### src/rtl/mips_ctrl_pkg.sv
// Shared encodings for the multi-cycle MIPS control unit.
// Covers opcodes, functs, REGIMM rt codes, ALU functions, FSM states and instruction classes.
package mips_ctrl_pkg;

    localparam logic [5:0] OP_RTYPE  = 6'h00;
    localparam logic [5:0] OP_REGIMM = 6'h01;
    localparam logic [5:0] OP_J      = 6'h02;
    localparam logic [5:0] OP_JAL    = 6'h03;
    localparam logic [5:0] OP_BEQ    = 6'h04;
    localparam logic [5:0] OP_BNE    = 6'h05;
    localparam logic [5:0] OP_BLEZ   = 6'h06;
    localparam logic [5:0] OP_BGTZ   = 6'h07;
    localparam logic [5:0] OP_ADDI   = 6'h08;
    localparam logic [5:0] OP_ADDIU  = 6'h09;
    localparam logic [5:0] OP_SLTI   = 6'h0A;
    localparam logic [5:0] OP_SLTIU  = 6'h0B;
    localparam logic [5:0] OP_ANDI   = 6'h0C;
    localparam logic [5:0] OP_ORI    = 6'h0D;
    localparam logic [5:0] OP_XORI   = 6'h0E;
    localparam logic [5:0] OP_LUI    = 6'h0F;
    localparam logic [5:0] OP_LB     = 6'h20;
    localparam logic [5:0] OP_LH     = 6'h21;
    localparam logic [5:0] OP_LW     = 6'h23;
    localparam logic [5:0] OP_LBU    = 6'h24;
    localparam logic [5:0] OP_LHU    = 6'h25;
    localparam logic [5:0] OP_SB     = 6'h28;
    localparam logic [5:0] OP_SH     = 6'h29;
    localparam logic [5:0] OP_SW     = 6'h2B;

    localparam logic [4:0] RT_BLTZ = 5'd0;
    localparam logic [4:0] RT_BGEZ = 5'd1;

    localparam logic [5:0] FN_SLL  = 6'h00;
    localparam logic [5:0] FN_SRL  = 6'h02;
    localparam logic [5:0] FN_SRA  = 6'h03;
    localparam logic [5:0] FN_SLLV = 6'h04;
    localparam logic [5:0] FN_SRLV = 6'h06;
    localparam logic [5:0] FN_SRAV = 6'h07;
    localparam logic [5:0] FN_JR   = 6'h08;
    localparam logic [5:0] FN_JALR = 6'h09;
    localparam logic [5:0] FN_ADD  = 6'h20;
    localparam logic [5:0] FN_ADDU = 6'h21;
    localparam logic [5:0] FN_SUB  = 6'h22;
    localparam logic [5:0] FN_SUBU = 6'h23;
    localparam logic [5:0] FN_AND  = 6'h24;
    localparam logic [5:0] FN_OR   = 6'h25;
    localparam logic [5:0] FN_XOR  = 6'h26;
    localparam logic [5:0] FN_NOR  = 6'h27;
    localparam logic [5:0] FN_SLT  = 6'h2A;
    localparam logic [5:0] FN_SLTU = 6'h2B;

    // ALU functions reuse the R-type funct codes; branches and jumps use the 0x38-0x3F range
    localparam logic [5:0] F_NONE = 6'h00;
    localparam logic [5:0] F_ADD  = 6'h20;
    localparam logic [5:0] F_ADDU = 6'h21;
    localparam logic [5:0] F_AND  = 6'h24;
    localparam logic [5:0] F_OR   = 6'h25;
    localparam logic [5:0] F_XOR  = 6'h26;
    localparam logic [5:0] F_SLT  = 6'h2A;
    localparam logic [5:0] F_SLTU = 6'h2B;
    localparam logic [5:0] FBLTZ  = 6'h38;
    localparam logic [5:0] FBGEZ  = 6'h39;
    localparam logic [5:0] FJ     = 6'h3B;
    localparam logic [5:0] FBEQ   = 6'h3C;
    localparam logic [5:0] FBNE   = 6'h3D;
    localparam logic [5:0] FBLEZ  = 6'h3E;
    localparam logic [5:0] FBGTZ  = 6'h3F;

    localparam logic [2:0] S_FETCH  = 3'd0;
    localparam logic [2:0] S_DECODE = 3'd1;
    localparam logic [2:0] S_EXEC   = 3'd2;
    localparam logic [2:0] S_MEM    = 3'd3;
    localparam logic [2:0] S_WB     = 3'd4;
    localparam logic [2:0] S_TRAP   = 3'd7;

    typedef enum logic [2:0] {
        ST_FETCH  = 3'd0,
        ST_DECODE = 3'd1,
        ST_EXEC   = 3'd2,
        ST_MEM    = 3'd3,
        ST_WB     = 3'd4,
        ST_TRAP   = 3'd7
    } state_e;

    typedef enum logic [2:0] {
        CL_ALU,
        CL_ALUI,
        CL_LOAD,
        CL_STORE,
        CL_BRANCH,
        CL_JUMP,
        CL_JUMP_LINK,
        CL_ILLEGAL
    } instr_class_e;

endpackage

### src/rtl/mc_decode.sv
// Combinational instruction classifier for the multi-cycle control FSM.
// Maps opcode/funct/rt to class, ALU function and datapath selects.
module mc_decode
    import mips_ctrl_pkg::*;
(
    input  logic [5:0]   opcode,
    input  logic [5:0]   funct,
    input  logic [4:0]   rt,
    output instr_class_e instr_class,
    output logic [5:0]   alu_function,
    output logic [1:0]   word_size,
    output logic         load_signed,
    output logic         is_signed,
    output logic         is_lui,
    output logic         is_jump_reg
);

    always_comb begin
        instr_class  = CL_ILLEGAL;
        alu_function = F_NONE;
        word_size    = 2'b11;
        load_signed  = 1'b0;
        is_signed    = 1'b1;
        is_lui       = 1'b0;
        is_jump_reg  = 1'b0;
        case (opcode)
            OP_RTYPE: begin
                case (funct)
                    FN_SLL, FN_SRL, FN_SRA, FN_SLLV, FN_SRLV, FN_SRAV,
                    FN_ADD, FN_ADDU, FN_SUB, FN_SUBU, FN_AND, FN_OR,
                    FN_XOR, FN_NOR, FN_SLT, FN_SLTU: begin
                        instr_class  = CL_ALU;
                        alu_function = funct;
                    end
                    FN_JR: begin
                        instr_class  = CL_JUMP;
                        alu_function = FJ;
                        is_jump_reg  = 1'b1;
                    end
                    FN_JALR: begin
                        instr_class  = CL_JUMP_LINK;
                        alu_function = FJ;
                        is_jump_reg  = 1'b1;
                    end
                    default: ;
                endcase
            end
            OP_REGIMM: begin
                if (rt == RT_BLTZ) begin
                    instr_class  = CL_BRANCH;
                    alu_function = FBLTZ;
                end else if (rt == RT_BGEZ) begin
                    instr_class  = CL_BRANCH;
                    alu_function = FBGEZ;
                end
            end
            OP_J:    begin instr_class = CL_JUMP;      alu_function = FJ;    end
            OP_JAL:  begin instr_class = CL_JUMP_LINK; alu_function = FJ;    end
            OP_BEQ:  begin instr_class = CL_BRANCH;    alu_function = FBEQ;  end
            OP_BNE:  begin instr_class = CL_BRANCH;    alu_function = FBNE;  end
            OP_BLEZ: begin instr_class = CL_BRANCH;    alu_function = FBLEZ; end
            OP_BGTZ: begin instr_class = CL_BRANCH;    alu_function = FBGTZ; end
            OP_ADDI:  begin instr_class = CL_ALUI; alu_function = F_ADD;  end
            OP_ADDIU: begin instr_class = CL_ALUI; alu_function = F_ADDU; end
            OP_SLTI:  begin instr_class = CL_ALUI; alu_function = F_SLT;  end
            OP_SLTIU: begin instr_class = CL_ALUI; alu_function = F_SLTU; end
            OP_ANDI: begin instr_class = CL_ALUI; alu_function = F_AND; is_signed = 1'b0; end
            OP_ORI:  begin instr_class = CL_ALUI; alu_function = F_OR;  is_signed = 1'b0; end
            OP_XORI: begin instr_class = CL_ALUI; alu_function = F_XOR; is_signed = 1'b0; end
            OP_LUI: begin
                instr_class  = CL_ALUI;
                alu_function = F_ADD;
                is_signed    = 1'b0;
                is_lui       = 1'b1;
            end
            // Only stores narrow word_size; signed loads are told apart by load_signed
            OP_LB, OP_LH: begin
                instr_class  = CL_LOAD;
                alu_function = F_ADD;
                load_signed  = 1'b1;
            end
            OP_LW, OP_LBU, OP_LHU: begin
                instr_class  = CL_LOAD;
                alu_function = F_ADD;
            end
            OP_SB: begin instr_class = CL_STORE; alu_function = F_ADD; word_size = 2'b00; end
            OP_SH: begin instr_class = CL_STORE; alu_function = F_ADD; word_size = 2'b01; end
            OP_SW: begin instr_class = CL_STORE; alu_function = F_ADD; end
            default: ;
        endcase
    end

endmodule

### src/rtl/multicycle_control.sv
// Multi-cycle MIPS control FSM: FETCH/DECODE/EXEC/MEM/WB with sticky TRAP and retire counter.
// Define MULTICYCLE_CONTROL_MEM_WAIT_EN to stretch FETCH and MEM until mem_ready.
module multicycle_control
    import mips_ctrl_pkg::*;
#(
    parameter int W     = 6,
    parameter int CNT_W = 32
) (
    input  logic             clk,
    input  logic             reset,
    input  logic [W-1:0]     opcode_in,
    input  logic [W-1:0]     funct_in,
    input  logic [4:0]       rt,
    input  logic             mem_ready,
    output logic             pc_write,
    output logic             pc_write_cond,
    output logic             ir_write,
    output logic             mem_read,
    output logic             mem_write,
    output logic             reg_write_enabled,
    output logic             uses_immediate_in_alu,
    output logic             is_r_type,
    output logic             is_link,
    output logic             is_jump_reg,
    output logic             is_lui,
    output logic             is_signed,
    output logic             load_signed,
    output logic [W-1:0]     alu_function,
    output logic [1:0]       word_size,
    output logic [2:0]       state,
    output logic             instr_retired,
    output logic [CNT_W-1:0] retired_count,
    output logic             illegal_instr
);

    logic [2:0]       state_q, state_d;
    logic [CNT_W-1:0] retired_count_q, retired_count_d;
    logic             mem_ok;

    instr_class_e dec_class;
    logic [5:0]   dec_alu_function;
    logic [1:0]   dec_word_size;
    logic         dec_load_signed, dec_is_signed, dec_is_lui, dec_is_jump_reg;

`ifdef MULTICYCLE_CONTROL_MEM_WAIT_EN
    assign mem_ok = mem_ready;
`else
    logic unused_mem_ready;
    assign mem_ok           = 1'b1;
    assign unused_mem_ready = mem_ready;
`endif

    mc_decode u_decode (
        .opcode       (opcode_in),
        .funct        (funct_in),
        .rt           (rt),
        .instr_class  (dec_class),
        .alu_function (dec_alu_function),
        .word_size    (dec_word_size),
        .load_signed  (dec_load_signed),
        .is_signed    (dec_is_signed),
        .is_lui       (dec_is_lui),
        .is_jump_reg  (dec_is_jump_reg)
    );

    always_comb begin
        state_d               = state_q;
        pc_write              = 1'b0;
        pc_write_cond         = 1'b0;
        ir_write              = 1'b0;
        mem_read              = 1'b0;
        mem_write             = 1'b0;
        reg_write_enabled     = 1'b0;
        uses_immediate_in_alu = 1'b0;
        is_r_type             = 1'b0;
        is_link               = 1'b0;
        is_jump_reg           = 1'b0;
        is_lui                = 1'b0;
        is_signed             = 1'b1;
        load_signed           = 1'b0;
        alu_function          = '0;
        word_size             = 2'b11;
        instr_retired         = 1'b0;

        // Selects follow the decoder for the whole life of the instruction after FETCH
        if (state_q == S_DECODE || state_q == S_EXEC || state_q == S_MEM || state_q == S_WB) begin
            alu_function          = dec_alu_function;
            word_size             = dec_word_size;
            load_signed           = dec_load_signed;
            is_signed             = dec_is_signed;
            is_lui                = dec_is_lui;
            is_jump_reg           = dec_is_jump_reg;
            is_r_type             = (dec_class == CL_ALU);
            is_link               = (dec_class == CL_JUMP_LINK);
            uses_immediate_in_alu = (dec_class == CL_ALUI) || (dec_class == CL_LOAD) ||
                                    (dec_class == CL_STORE);
        end

        case (state_q)
            S_FETCH: begin
                mem_read     = 1'b1;
                alu_function = F_ADD;
                ir_write     = mem_ok;
                pc_write     = mem_ok;
                if (mem_ok) state_d = S_DECODE;
            end
            S_DECODE: state_d = (dec_class == CL_ILLEGAL) ? S_TRAP : S_EXEC;
            S_EXEC: begin
                case (dec_class)
                    CL_ALU, CL_ALUI:     state_d = S_WB;
                    CL_LOAD, CL_STORE:   state_d = S_MEM;
                    CL_BRANCH: begin
                        pc_write_cond = 1'b1;
                        instr_retired = 1'b1;
                        state_d       = S_FETCH;
                    end
                    CL_JUMP: begin
                        pc_write      = 1'b1;
                        instr_retired = 1'b1;
                        state_d       = S_FETCH;
                    end
                    CL_JUMP_LINK: begin
                        pc_write = 1'b1;
                        state_d  = S_WB;
                    end
                    default:             state_d = S_TRAP;
                endcase
            end
            S_MEM: begin
                mem_read  = (dec_class == CL_LOAD);
                mem_write = (dec_class != CL_LOAD);
                if (mem_ok) begin
                    if (dec_class == CL_LOAD) begin
                        state_d = S_WB;
                    end else begin
                        instr_retired = 1'b1;
                        state_d       = S_FETCH;
                    end
                end
            end
            S_WB: begin
                reg_write_enabled = 1'b1;
                instr_retired     = 1'b1;
                state_d           = S_FETCH;
            end
            S_TRAP:  state_d = S_TRAP;
            default: state_d = S_FETCH;
        endcase

        // While reset is held the outputs show their reset values rather than the FETCH strobes
        if (reset) begin
            pc_write              = 1'b0;
            pc_write_cond         = 1'b0;
            ir_write              = 1'b0;
            mem_read              = 1'b0;
            mem_write             = 1'b0;
            reg_write_enabled     = 1'b0;
            uses_immediate_in_alu = 1'b0;
            is_r_type             = 1'b0;
            is_link               = 1'b0;
            is_jump_reg           = 1'b0;
            is_lui                = 1'b0;
            is_signed             = 1'b1;
            load_signed           = 1'b0;
            alu_function          = '0;
            word_size             = 2'b11;
            instr_retired         = 1'b0;
        end

        retired_count_d = retired_count_q + CNT_W'(instr_retired);
    end

    always_ff @(posedge clk) begin
        if (reset) begin
            state_q         <= S_FETCH;
            retired_count_q <= '0;
        end else begin
            state_q         <= state_d;
            retired_count_q <= retired_count_d;
        end
    end

    assign state         = state_q;
    assign retired_count = retired_count_q;
    assign illegal_instr = (state_q == S_TRAP) && !reset;

endmodule

### config.mk
export PLATFORM = ihp-sg13g2
export DESIGN_NAME = multicycle_control
export DESIGN_NICKNAME = d
export VERILOG_FILES = /design/src/rtl/mips_ctrl_pkg.sv /design/src/rtl/mc_decode.sv /design/src/rtl/multicycle_control.sv
export SDC_FILE = /design/constraint.sdc
export NUM_CORES = 1
export LEC_CHECK = 0
export BUFFER_PORTS_ARGS = -buffer_cell sg13g2_buf_2
export CAP_MARGIN = 5
export CORE_ASPECT_RATIO = 0.75
export CORE_UTILIZATION = 49
export CTS_CLUSTER_DIAMETER = 100
export DETAILED_ROUTE_END_ITERATION = 6
export HOLD_SLACK_MARGIN = 0.12
export PLACE_DENSITY_LB_ADDON = 0.2
export SKIP_CTS_REPAIR_TIMING = 1
export SLEW_MARGIN = 0
export SYNTH_ARGS = -nofsm -noshare
export SYNTH_HDL_FRONTEND = slang
export SYNTH_SLANG_ARGS = --single-unit
### constraint.sdc
create_clock -name clk -period 1.5 [get_ports clk]
set_input_delay 0.075 -clock clk [delete_from_list [all_inputs] [get_ports clk]]
set_output_delay 0.075 -clock clk [all_outputs]
set_load 0.02 [all_outputs]
---- After elaboration in Yosys (flattened, before gate mapping) ----
Cells that the tools add are included.
storage, ports and cells
  register bits ........................... 35
  logic and storage cells ................. 138
operators by class
  add/subtract/negate cells ............... 1
  eq/ne operators ......................... 54
  multiplexer cells ....................... 55
  reduce and logical (&&, ||, !) cells .... 26
operator list
  operator            number
  $eq 6x6->1 const B  18
  $pmux 6 s14         1
  $eq 6x4->1 const B  10
  $eq 6x3->1 const B  7
  $mux 1              34
  $add 32x1->32       1
  $mux 6              5
  $eq 6x2->1 const B  4
  $pmux 3 s8          1
  $eq 3x3->1 const B  6
  $pmux 3 s3          2
  $reduce_or 16->1    1
  $pmux 3 s5          1
  $eq 3x2->1 const B  4
  $logic_not 6->1     2
  $pmux 6 s2          1
  $reduce_or 2->1     6
  $reduce_or 10->1    1
  $mux 3              3
  $reduce_or 4->1     2
  $reduce_or 8->1     1
  $eq 3x1->1 const B  2
  $eq 6x1->1 const B  1
  $logic_not 3->1     2
  other kinds (12)    20

---- Longest topological paths before layout ----
Gate-level depths: netlist of the first run.
  word-level depth ........................ 10
  depth in mapped cells ................... 11

---- Modules after synthesis ----
A second synthesis of the first run with hierarchy kept.
second synthesis, totals
  cell total of the unflattened synthesis .. 347
  area total of the unflattened synthesis .. 4,738.9 um2
by module, submodules not included
  module              times used  cells each  area an instance (um2)  seq. area each (um2)
  multicycle_control  1           258         3,895.4                 1,714.6
  mc_decode           1           89          843.5                   0.0

---- Worst setup path after synthesis of the first run ----
Ideal clock, no wire load.
  path kind ............................... register to register
  start ................................... register state_q[0], in the netlist state[0]
  end ..................................... register retired_count_q[14], in the netlist retired_count[14]
  library setup time ...................... 126 ps
  arrival time ............................ 1,412 ps
  required time ........................... 1,374 ps
  slack ................................... -39 ps
  cell stages (with the launch flop) ...... 12
  buffers on the path ..................... 4
  cell sequence ........................... dfrbpq_1 buf_1 nor2b_1 nand2_1 a21oi_1 or2_2 buf_4 o21ai_1 buf_4 buf_16 or3_1 a21oi_1
between the ends
  cells in the longest elaborated chain, start to end .. 4
  elaborated cells between the ends (all ways) .. 6
RTL lines
  element                                   RTL line                   text
  start: declaration                        multicycle_control.sv:36   logic [2:0] state_q, state_d;
  start signal: assignment                  multicycle_control.sv:178  state_q <= state_d;
  $eq 3x3->1 or $eq 3x2->1 (tied branches)  multicycle_control.sv:99   case (state_q)
  $pmux 1 s3 *                              multicycle_control.sv:99
  $mux 1 *                                  multicycle_control.sv:151  if (reset) begin
  $add 32x1->32 *                           multicycle_control.sv:170  retired_count_d = retired_count_q + CNT_W'(instr_retired);
  end signal: assignment                    multicycle_control.sv:179  retired_count_q <= retired_count_d;
  end: declaration                          multicycle_control.sv:37   logic [CNT_W-1:0] retired_count_q, retired_count_d;
Every way passes the cells marked *; elsewhere a longest branch is shown, timed or not.
A chain may end at the register's enable or synchronous reset.

---- Final worst setup path of the first run ----
  start ................................... input reset
  end ..................................... output word_size[0]
between the ends
  cells in the longest elaborated chain, start to end .. 1
RTL lines
  element             RTL line                   text
  start: declaration  multicycle_control.sv:10   input logic reset,
  $mux 2              multicycle_control.sv:151
  end: declaration    multicycle_control.sv:29   output logic [1:0] word_size,
Every way passes these cells.

==> impl_results.md, run 1 <==
- Outcome: completed
- Initial Util: 0.521
- Final Hold Vio Count: 0
- Max Fclk: 0.698 GHz
- CTS buffer count: 9
- Critical Path RT: 1420 ps
- Placed cell count: 468
- Crit path DAT: 1360 ps
- Leak Pwr: 206 nW
- Root buffer cell: buf_4
- ANT cells: 0
- Vias: 2741
- Crit. End Element: output pin
- Clock sinks: 35
- Clock-pin transition on the worst setup and hold timing paths: 40 ps
- GRT Total Usage: 0.0811
- Slowest cell on crit path: dlygate4sd3_1
- Fin. max-slew vios: 0
- Maxcap violations: 0
- Die Area: 17500 sq um
- Final cell count without fillers: 491
- Crit path time final: 1430 ps
- Routability cong.: 0.487
- Starting DRT DRC Count: 142
- Busiest grt layer: Metal2
- Cell area after synthesis: 4600 sq um
- I/O pins: 78
- Tap Cells: 0
- Register-to-Register Path Depth: 7
- GRT overflow: 0
- CP top delay family: buffers and inverters
- #FFs+latches synth: 35
- P per Cell Area: 352 nW/um^2
- Metal2 GRT Util: 0.203
- Largest net degree at the start of global routing: 9
- FP Rows: 21
- Final HPWL DP: 8440 microns
- Global-route wire length before repair: 16600 microns
- Vias in the first global route: 2787
- CP Launch Type: input port
- Rel. slew slack: 0.873
- DP Worst Slack: -36.3 ps
- Final net count: 508
- Routed WL per cell: 21.2 microns
- Worst-path maximum fanout: 8
- Via density: 5.58
- Crit path top cell by count: buf_2
- HP Start: retired_count[31]
- Initial antenna violation count: 0
- Die Y: 119 microns
- Total routed wirelength: 10400 microns
- Max incr delay on CP: 370 ps
- CTS tree: done
- Max-fanout violation count: 0
- Residual DRC: 0
- Cells after synthesis: 333
- Post-synth cell types: 37
- Drt pass-1 iters: 4
- DIE WIDTH: 147 microns
- Final instance area: 5900 sq um
- Area Growth Syn to Fin: 28.1%
- GR Layer Usage Metal4: 0
- Proportion of layout cells with a drive suffix above 1: 0.236
- Yosys warns: 1
- H-Tree Depth: 3
- Tightest Hold Check Type: flip-flop to flip-flop
- Ys flop type: dfrbpq_1
- Number of fill cells: 492
- Worst r2r src: retired_count[12]
- Final core area utilization: 0.667
- Register area share after synthesis: 0.372
- CP bufs+invs: 4
- Hold EP: retired_count[31]
- Hold Path Stages: 2
- Area after DPL: 5640 sq um
- Metal3 Usage GRT: 0.130
- Setup Viol. Count Final: 0
- Setup tns final: 0 ps
- Reg-to-reg endpoint: retired_count[30]
- Worst clock skew: 3.05 ps
- Core Area: 8840 sq um
- CP Class: input port to output pin
- Worst vdd ir: 3.31 mV
- Final cycle utilization of the critical path: 0.954
- Worst-margin pin slew: 317 ps
- Syn_area_per_cell: 13.8 sq um
- R2R setup slack: 120 ps
- Crit-path cells: dlygate4sd3_1, buf_2, buf_1, or3_2, nor3_2, nand3b_1, nand2b_1, buf_2
- Skew-Pair Late Insertion Delay: 230 ps
- Max clock buf depth: 2
- Post-route ant nets: 0
- Setup WS post-layout: 68.3 ps
- PortBufs: 76
==> flip-flops by register name, indices dropped and copies added, names as in the netlist <==
signal	count
retired_count	32
state	3
==> layout by cell type (no fill, tap or decap), types with 2 or more instances in the layout <==
master | Yosys | final
dfrbpq_1 | 35 | 34
and4_2 | 2 | 2
buf_4 | 3 | 12
nand3b_1 | 2 | 2
nand4_1 | 11 | 11
or2_1 | 5 | 5
xor2_1 | 2 | 2
buf_1 | 7 | 43
or3_1 | 13 | 12
nor3_1 | 14 | 13
or3_2 | 6 | 7
xnor2_1 | 4 | 4
a21oi_2 | 2 | 3
or4_1 | 3 | 3
nor2_1 | 31 | 30
nor2b_1 | 7 | 7
nor4_1 | 6 | 5
nand2b_1 | 6 | 6
buf_2 | 2 | 80
or2_2 | 3 | 3
a221oi_1 | 3 | 3
nor4_2 | 2 | 3
a21oi_1 | 36 | 35
and3_1 | 2 | 2
nand3_1 | 11 | 11
tiehi | 1 | 35
nand2_1 | 27 | 27
a22oi_1 | 4 | 4
inv_1 | 21 | 25
o21ai_1 | 42 | 42
a21o_1 | 3 | 3
and2_1 | 10 | 9
==> metal layers <==
layer | wire length (microns) | share of wire
Metal2 | 5590 | 0.54
Metal3 | 4560 | 0.44
Metal4 | 255 | 0.025
Metal5 | 0 | 0
==> worst min-delay path, delay by kind of cell (launching register included) <==
| family | cells | cell delay [ps] |
|---|---|---|
| compound gates | 2 | 110 |
| flops | 1 | 190 |
==> worst max path at each step <==
stage	start	end	depth (start not counted)
6_report	reset	word_size[0]	8
5_1_grt	reset	is_r_type	7
4_1_cts	retired_count[5]	retired_count[19]	7
3_5_place_dp	retired_count[5]	retired_count[19]	7
3_3_place_gp	retired_count[5]	retired_count[19]	7
2_1_floorplan	retired_count[3]	retired_count[17]	8
==> synthesized netlist by cell type, types with 7 or more instances <==
cell type	count	share of area
and2_1	10	0.020
nand2_1	27	0.043
buf_1	7	0.011
a21oi_1	36	0.071
o21ai_1	42	0.083
nand3_1	11	0.022
nor2b_1	7	0.014
nor2_1	31	0.049
inv_1	21	0.025
nor3_1	14	0.028
or3_1	13	0.036
nand4_1	11	0.026
dfrbpq_1	35	0.37
==> cells by family (layout without fill, tap and decap cells) <==
| logic type | count (synthesis) | after routing | synth area share |
|---|---|---|---|
| AND/OR/NAND/NOR | 162 | 162 | 0.338 |
| buffers and inverters | 38 | 162 | 0.0776 |
| AO/OA/AOI/OAI | 90 | 90 | 0.187 |
| multiplexers | 1 | 1 | 0.00394 |
| XOR/XNOR | 6 | 6 | 0.0189 |
| flip-flops | 35 | 35 | 0.372 |
| other | 1 | 35 | 0.00158 |
==> cell type report <==
| class | count | area [sq um] | share of cell area |
|---|---|---|---|
| inverter | 21 | 116 | 0.0197 |
| clock inverter | 5 | 27.2 | 0.00461 |
| multi-input combinational | 259 | 2560 | 0.433 |
| timing repair buffer | 127 | 1100 | 0.186 |
| sequential | 35 | 1720 | 0.291 |
| tie | 35 | 254 | 0.0431 |
| clock buffer | 9 | 131 | 0.0221 |
==> through the flow <==
stage	power (W)	hold slack [ps]
finish	0.00207	330
global route	0.00216	346
CTS	0.00207	111
detailed placement	0.00161	320
global placement	0.00161	312
floorplan	0.00151	194
==> power by group <==
group          internal (W)  switching (W)
logic              0.000125       0.000200
clock network      0.000229       0.000222
registers           0.00128      0.0000145
(Power assumes the default switching activity.)
==> run 2: changes to the inputs <==
--- a/config.mk
+++ b/config.mk
@@ -8,7 +8,8 @@
 export BUFFER_PORTS_ARGS = -buffer_cell sg13g2_buf_2
 export CAP_MARGIN = 5
 export CORE_ASPECT_RATIO = 0.75
-export CORE_UTILIZATION = 49
+export CORE_UTILIZATION = 50
+export CTS_BUF_LIST = sg13g2_buf_4 sg13g2_buf_8
 export CTS_CLUSTER_DIAMETER = 100
 export DETAILED_ROUTE_END_ITERATION = 6
 export HOLD_SLACK_MARGIN = 0.12
==> run 2 against run 1 <==
  * Clock skew increased by 3.6 ps
  * Worst setup slack improved by 22 ps
  * Cell area increased by 2.2%
  * Critical endpoint is now retired_count[9]
  * Highest routed layer unchanged
==> impl_results.md, run 2 (synthesis gave the netlist of run 1 again) <==
- Max incr delay on CP: 190 ps (was 370 ps)
- Number of fill cells: 458 (was 492)
- Die Area: 17200 sq um (was 17500 sq um)
- Via density: 5.65 (was 5.58)
- Crit path time final: 1410 ps (was 1430 ps)
- Tightest Hold Check Type: input port to flip-flop (was flip-flop to flip-flop)
- Maxcap violations: 0 (unchanged)
- Post-route ant nets: 0 (unchanged)
- CP Class: flip-flop to flip-flop (was input port to output pin)
- Starting DRT DRC Count: 125 (was 142)
- Root buffer cell: buf_4 (unchanged)
- Proportion of layout cells with a drive suffix above 1: 0.258 (was 0.236)
- Core Area: 8760 sq um (was 8840 sq um)
- Drt pass-1 iters: 4 (unchanged)
- Final HPWL DP: 8660 microns (was 8440 microns)
- Total power: 0.00210 W (was 0.00207 W)
- GRT overflow: 0 (unchanged)
- Worst r2r src: retired_count[2] (was retired_count[12])
- Hold Path Stages: 4 (was 2)
- Sum of routed wire segments on Metal2: 5690 microns (was 5590 microns)
- Final Hold Vio Count: 0 (unchanged)
- Final instance area: 6030 sq um (was 5900 sq um)
- P per Cell Area: 348 nW/um^2 (was 352 nW/um^2)
- Reg-to-reg endpoint: retired_count[9] (was retired_count[30])
- Initial antenna violation count: 0 (unchanged)
- Setup tns final: 0 ps (unchanged)
- Residual DRC: 0 (unchanged)
- Max Fclk: 0.709 GHz (was 0.698 GHz)
- Area Growth Syn to Fin: 30.9% (was 28.1%)
- Max clock buf depth: 2 (unchanged)
- Final cycle utilization of the critical path: 0.940 (was 0.954)
- CP Launch Type: flip-flop (was input port)
- Clock sinks: 35 (unchanged)
- Area after DPL: 5680 sq um (was 5640 sq um)
- PortBufs: 76 (unchanged)
- Leak Pwr: 199 nW (was 206 nW)
- Vias in the first global route: 2863 (was 2787)
- GRT Total Usage: 0.0874 (was 0.0811)
- Commonest non-fill, non-tap cells in the layout: buf_2, buf_1, o21ai_1 (unchanged)
- Register-to-Register Path Depth: 11 (was 7)
- R2R setup slack: 90 ps (was 120 ps)
- FP Rows: 21 (unchanged)
- WL Metal4: 325 microns (was 255 microns)
- I/O pins: 78 (unchanged)
- Placed cell count: 473 (was 468)
- Routed WL per cell: 21.7 microns (was 21.2 microns)
- WL Metal3: 4820 microns (was 4560 microns)
- CTS tree: done (unchanged)
- Worst vdd ir: 5.14 mV (was 3.31 mV)
- Worst-path maximum fanout: 4 (was 8)
- Crit. End Element: flip-flop (was output pin)
- Total routed wirelength: 10800 microns (was 10400 microns)
- Worst clock skew: 6.67 ps (was 3.05 ps)
- DIE WIDTH: 146 microns (was 147 microns)
- Crit path top cell by count: buf_1 (was buf_2)
- Largest register FFs: 32 (unchanged)
- Slowest cell on crit path: dfrbpq_2 (was dlygate4sd3_1)
- H-Tree Depth: 3 (unchanged)
- HP Start: reset (was retired_count[31])
- Most common cell after layout, fill and taps aside: buf_2 (unchanged)
- Critical Path RT: 1600 ps (was 1420 ps)
- Outcome: completed (unchanged)
- Final cell count without fillers: 500 (was 491)
- Final net count: 517 (was 508)
- Hold EP: retired_count[2] (was retired_count[31])
- Clock-pin transition on the worst setup and hold timing paths: 40 ps (about the same)
- Crit path DAT: 1510 ps (was 1360 ps)
- Fin. max-slew vios: 0 (unchanged)
- Crit-path cells: nand4_1, buf_1, buf_1, buf_1, buf_1, buf_1, buf_1, nor3_1, o21ai_1, or3_1, a21oi_1 (was dlygate4sd3_1, buf_2, buf_1, or3_2, nor3_2, nand3b_1, nand2b_1, buf_2)
- Die Y: 118 microns (was 119 microns)
- Vias: 2827 (was 2741)
- Routability cong.: 0.489 (was 0.487)
- Worst-margin pin slew: 322 ps (was 317 ps)
- Global-route wire length before repair: 17600 microns (was 16600 microns)
- Rel. slew slack: 0.871 (was 0.873)
- CTS buffer count: 9 (unchanged)
- Initial Util: 0.525 (was 0.521)
- Largest net degree at the start of global routing: 9 (unchanged)
- ANT cells: 0 (unchanged)
- Setup Viol. Count Final: 0 (unchanged)
- Tap Cells: 0 (unchanged)
- Skew-Pair Late Insertion Delay: 220 ps (was 230 ps)
- Top Metal Used: Metal4 (unchanged)
- Max-fanout violation count: 0 (unchanged)
==> run 2: cell count changes in the layout (fill, tap and decap cells not counted), moves of 2 or more <==
cell / previous run / this run
buf_8: 0 / 2
buf_2: 80 / 86
buf_1: 43 / 45
dfrbpq_2: 1 / 3
dfrbpq_1: 34 / 32
==> run 2: layer usage <==
layer | GRT usage | vias to the layer above
Metal5 | 0 | -
Metal4 | 0 | 0
Metal3 | 0.139 | 71
Metal2 | 0.221 | 1258
Metal1 | - | 1498
==> run 2: how the worst max path moves through the flow <==
stage                             end  cells after the start               from  slack (ps)
floorplan           retired_count[17]                      8   retired_count[3]          10
global placement     retired_count[4]                     10       opcode_in[4]          70
detailed placement  retired_count[29]                      9   retired_count[5]          30
CTS                   alu_function[2]                      8           state[0]         -40
global route        retired_count[30]                      7  retired_count[17]         -20
finish               retired_count[9]                     11   retired_count[2]          90
==> run 2: stage by stage <==
stage           util  hold slack [ps]  worst slack, ps
6_report       0.688              180             89.8
3_5_place_dp   0.649              316             29.1
5_1_grt        0.688              185            -21.6
4_1_cts        0.667              156            -38.1
2_1_floorplan      -              194             12.8
3_3_place_gp   0.649              308             74.3
==> run 2: cell type report <==
cell class | count | area (sq um) | area share
Sequential cell | 35 | 1720 | 0.285
Tie cell | 35 | 254 | 0.0422
Clock inverter | 5 | 27.2 | 0.00452
Clock buffer | 9 | 131 | 0.0217
Inverter | 21 | 116 | 0.0193
Timing Repair Buffer | 136 | 1200 | 0.199
Multi-Input combinational cell | 259 | 2580 | 0.428
==> run 2: where the power goes <==
group,internal (W),switching (W)
logic,0.000136,0.000206
clock network,0.000230,0.000224
registers,0.00129,0.0000146
==> run 2: critical path, delay by kind of cell, from the launching register on <==
family                 cells  cell delay [ps]
buffers and inverters      6              460
DFF                        1              190
and+or+nand+nor            3              450
AOI/OAI and AO/OA          2              190
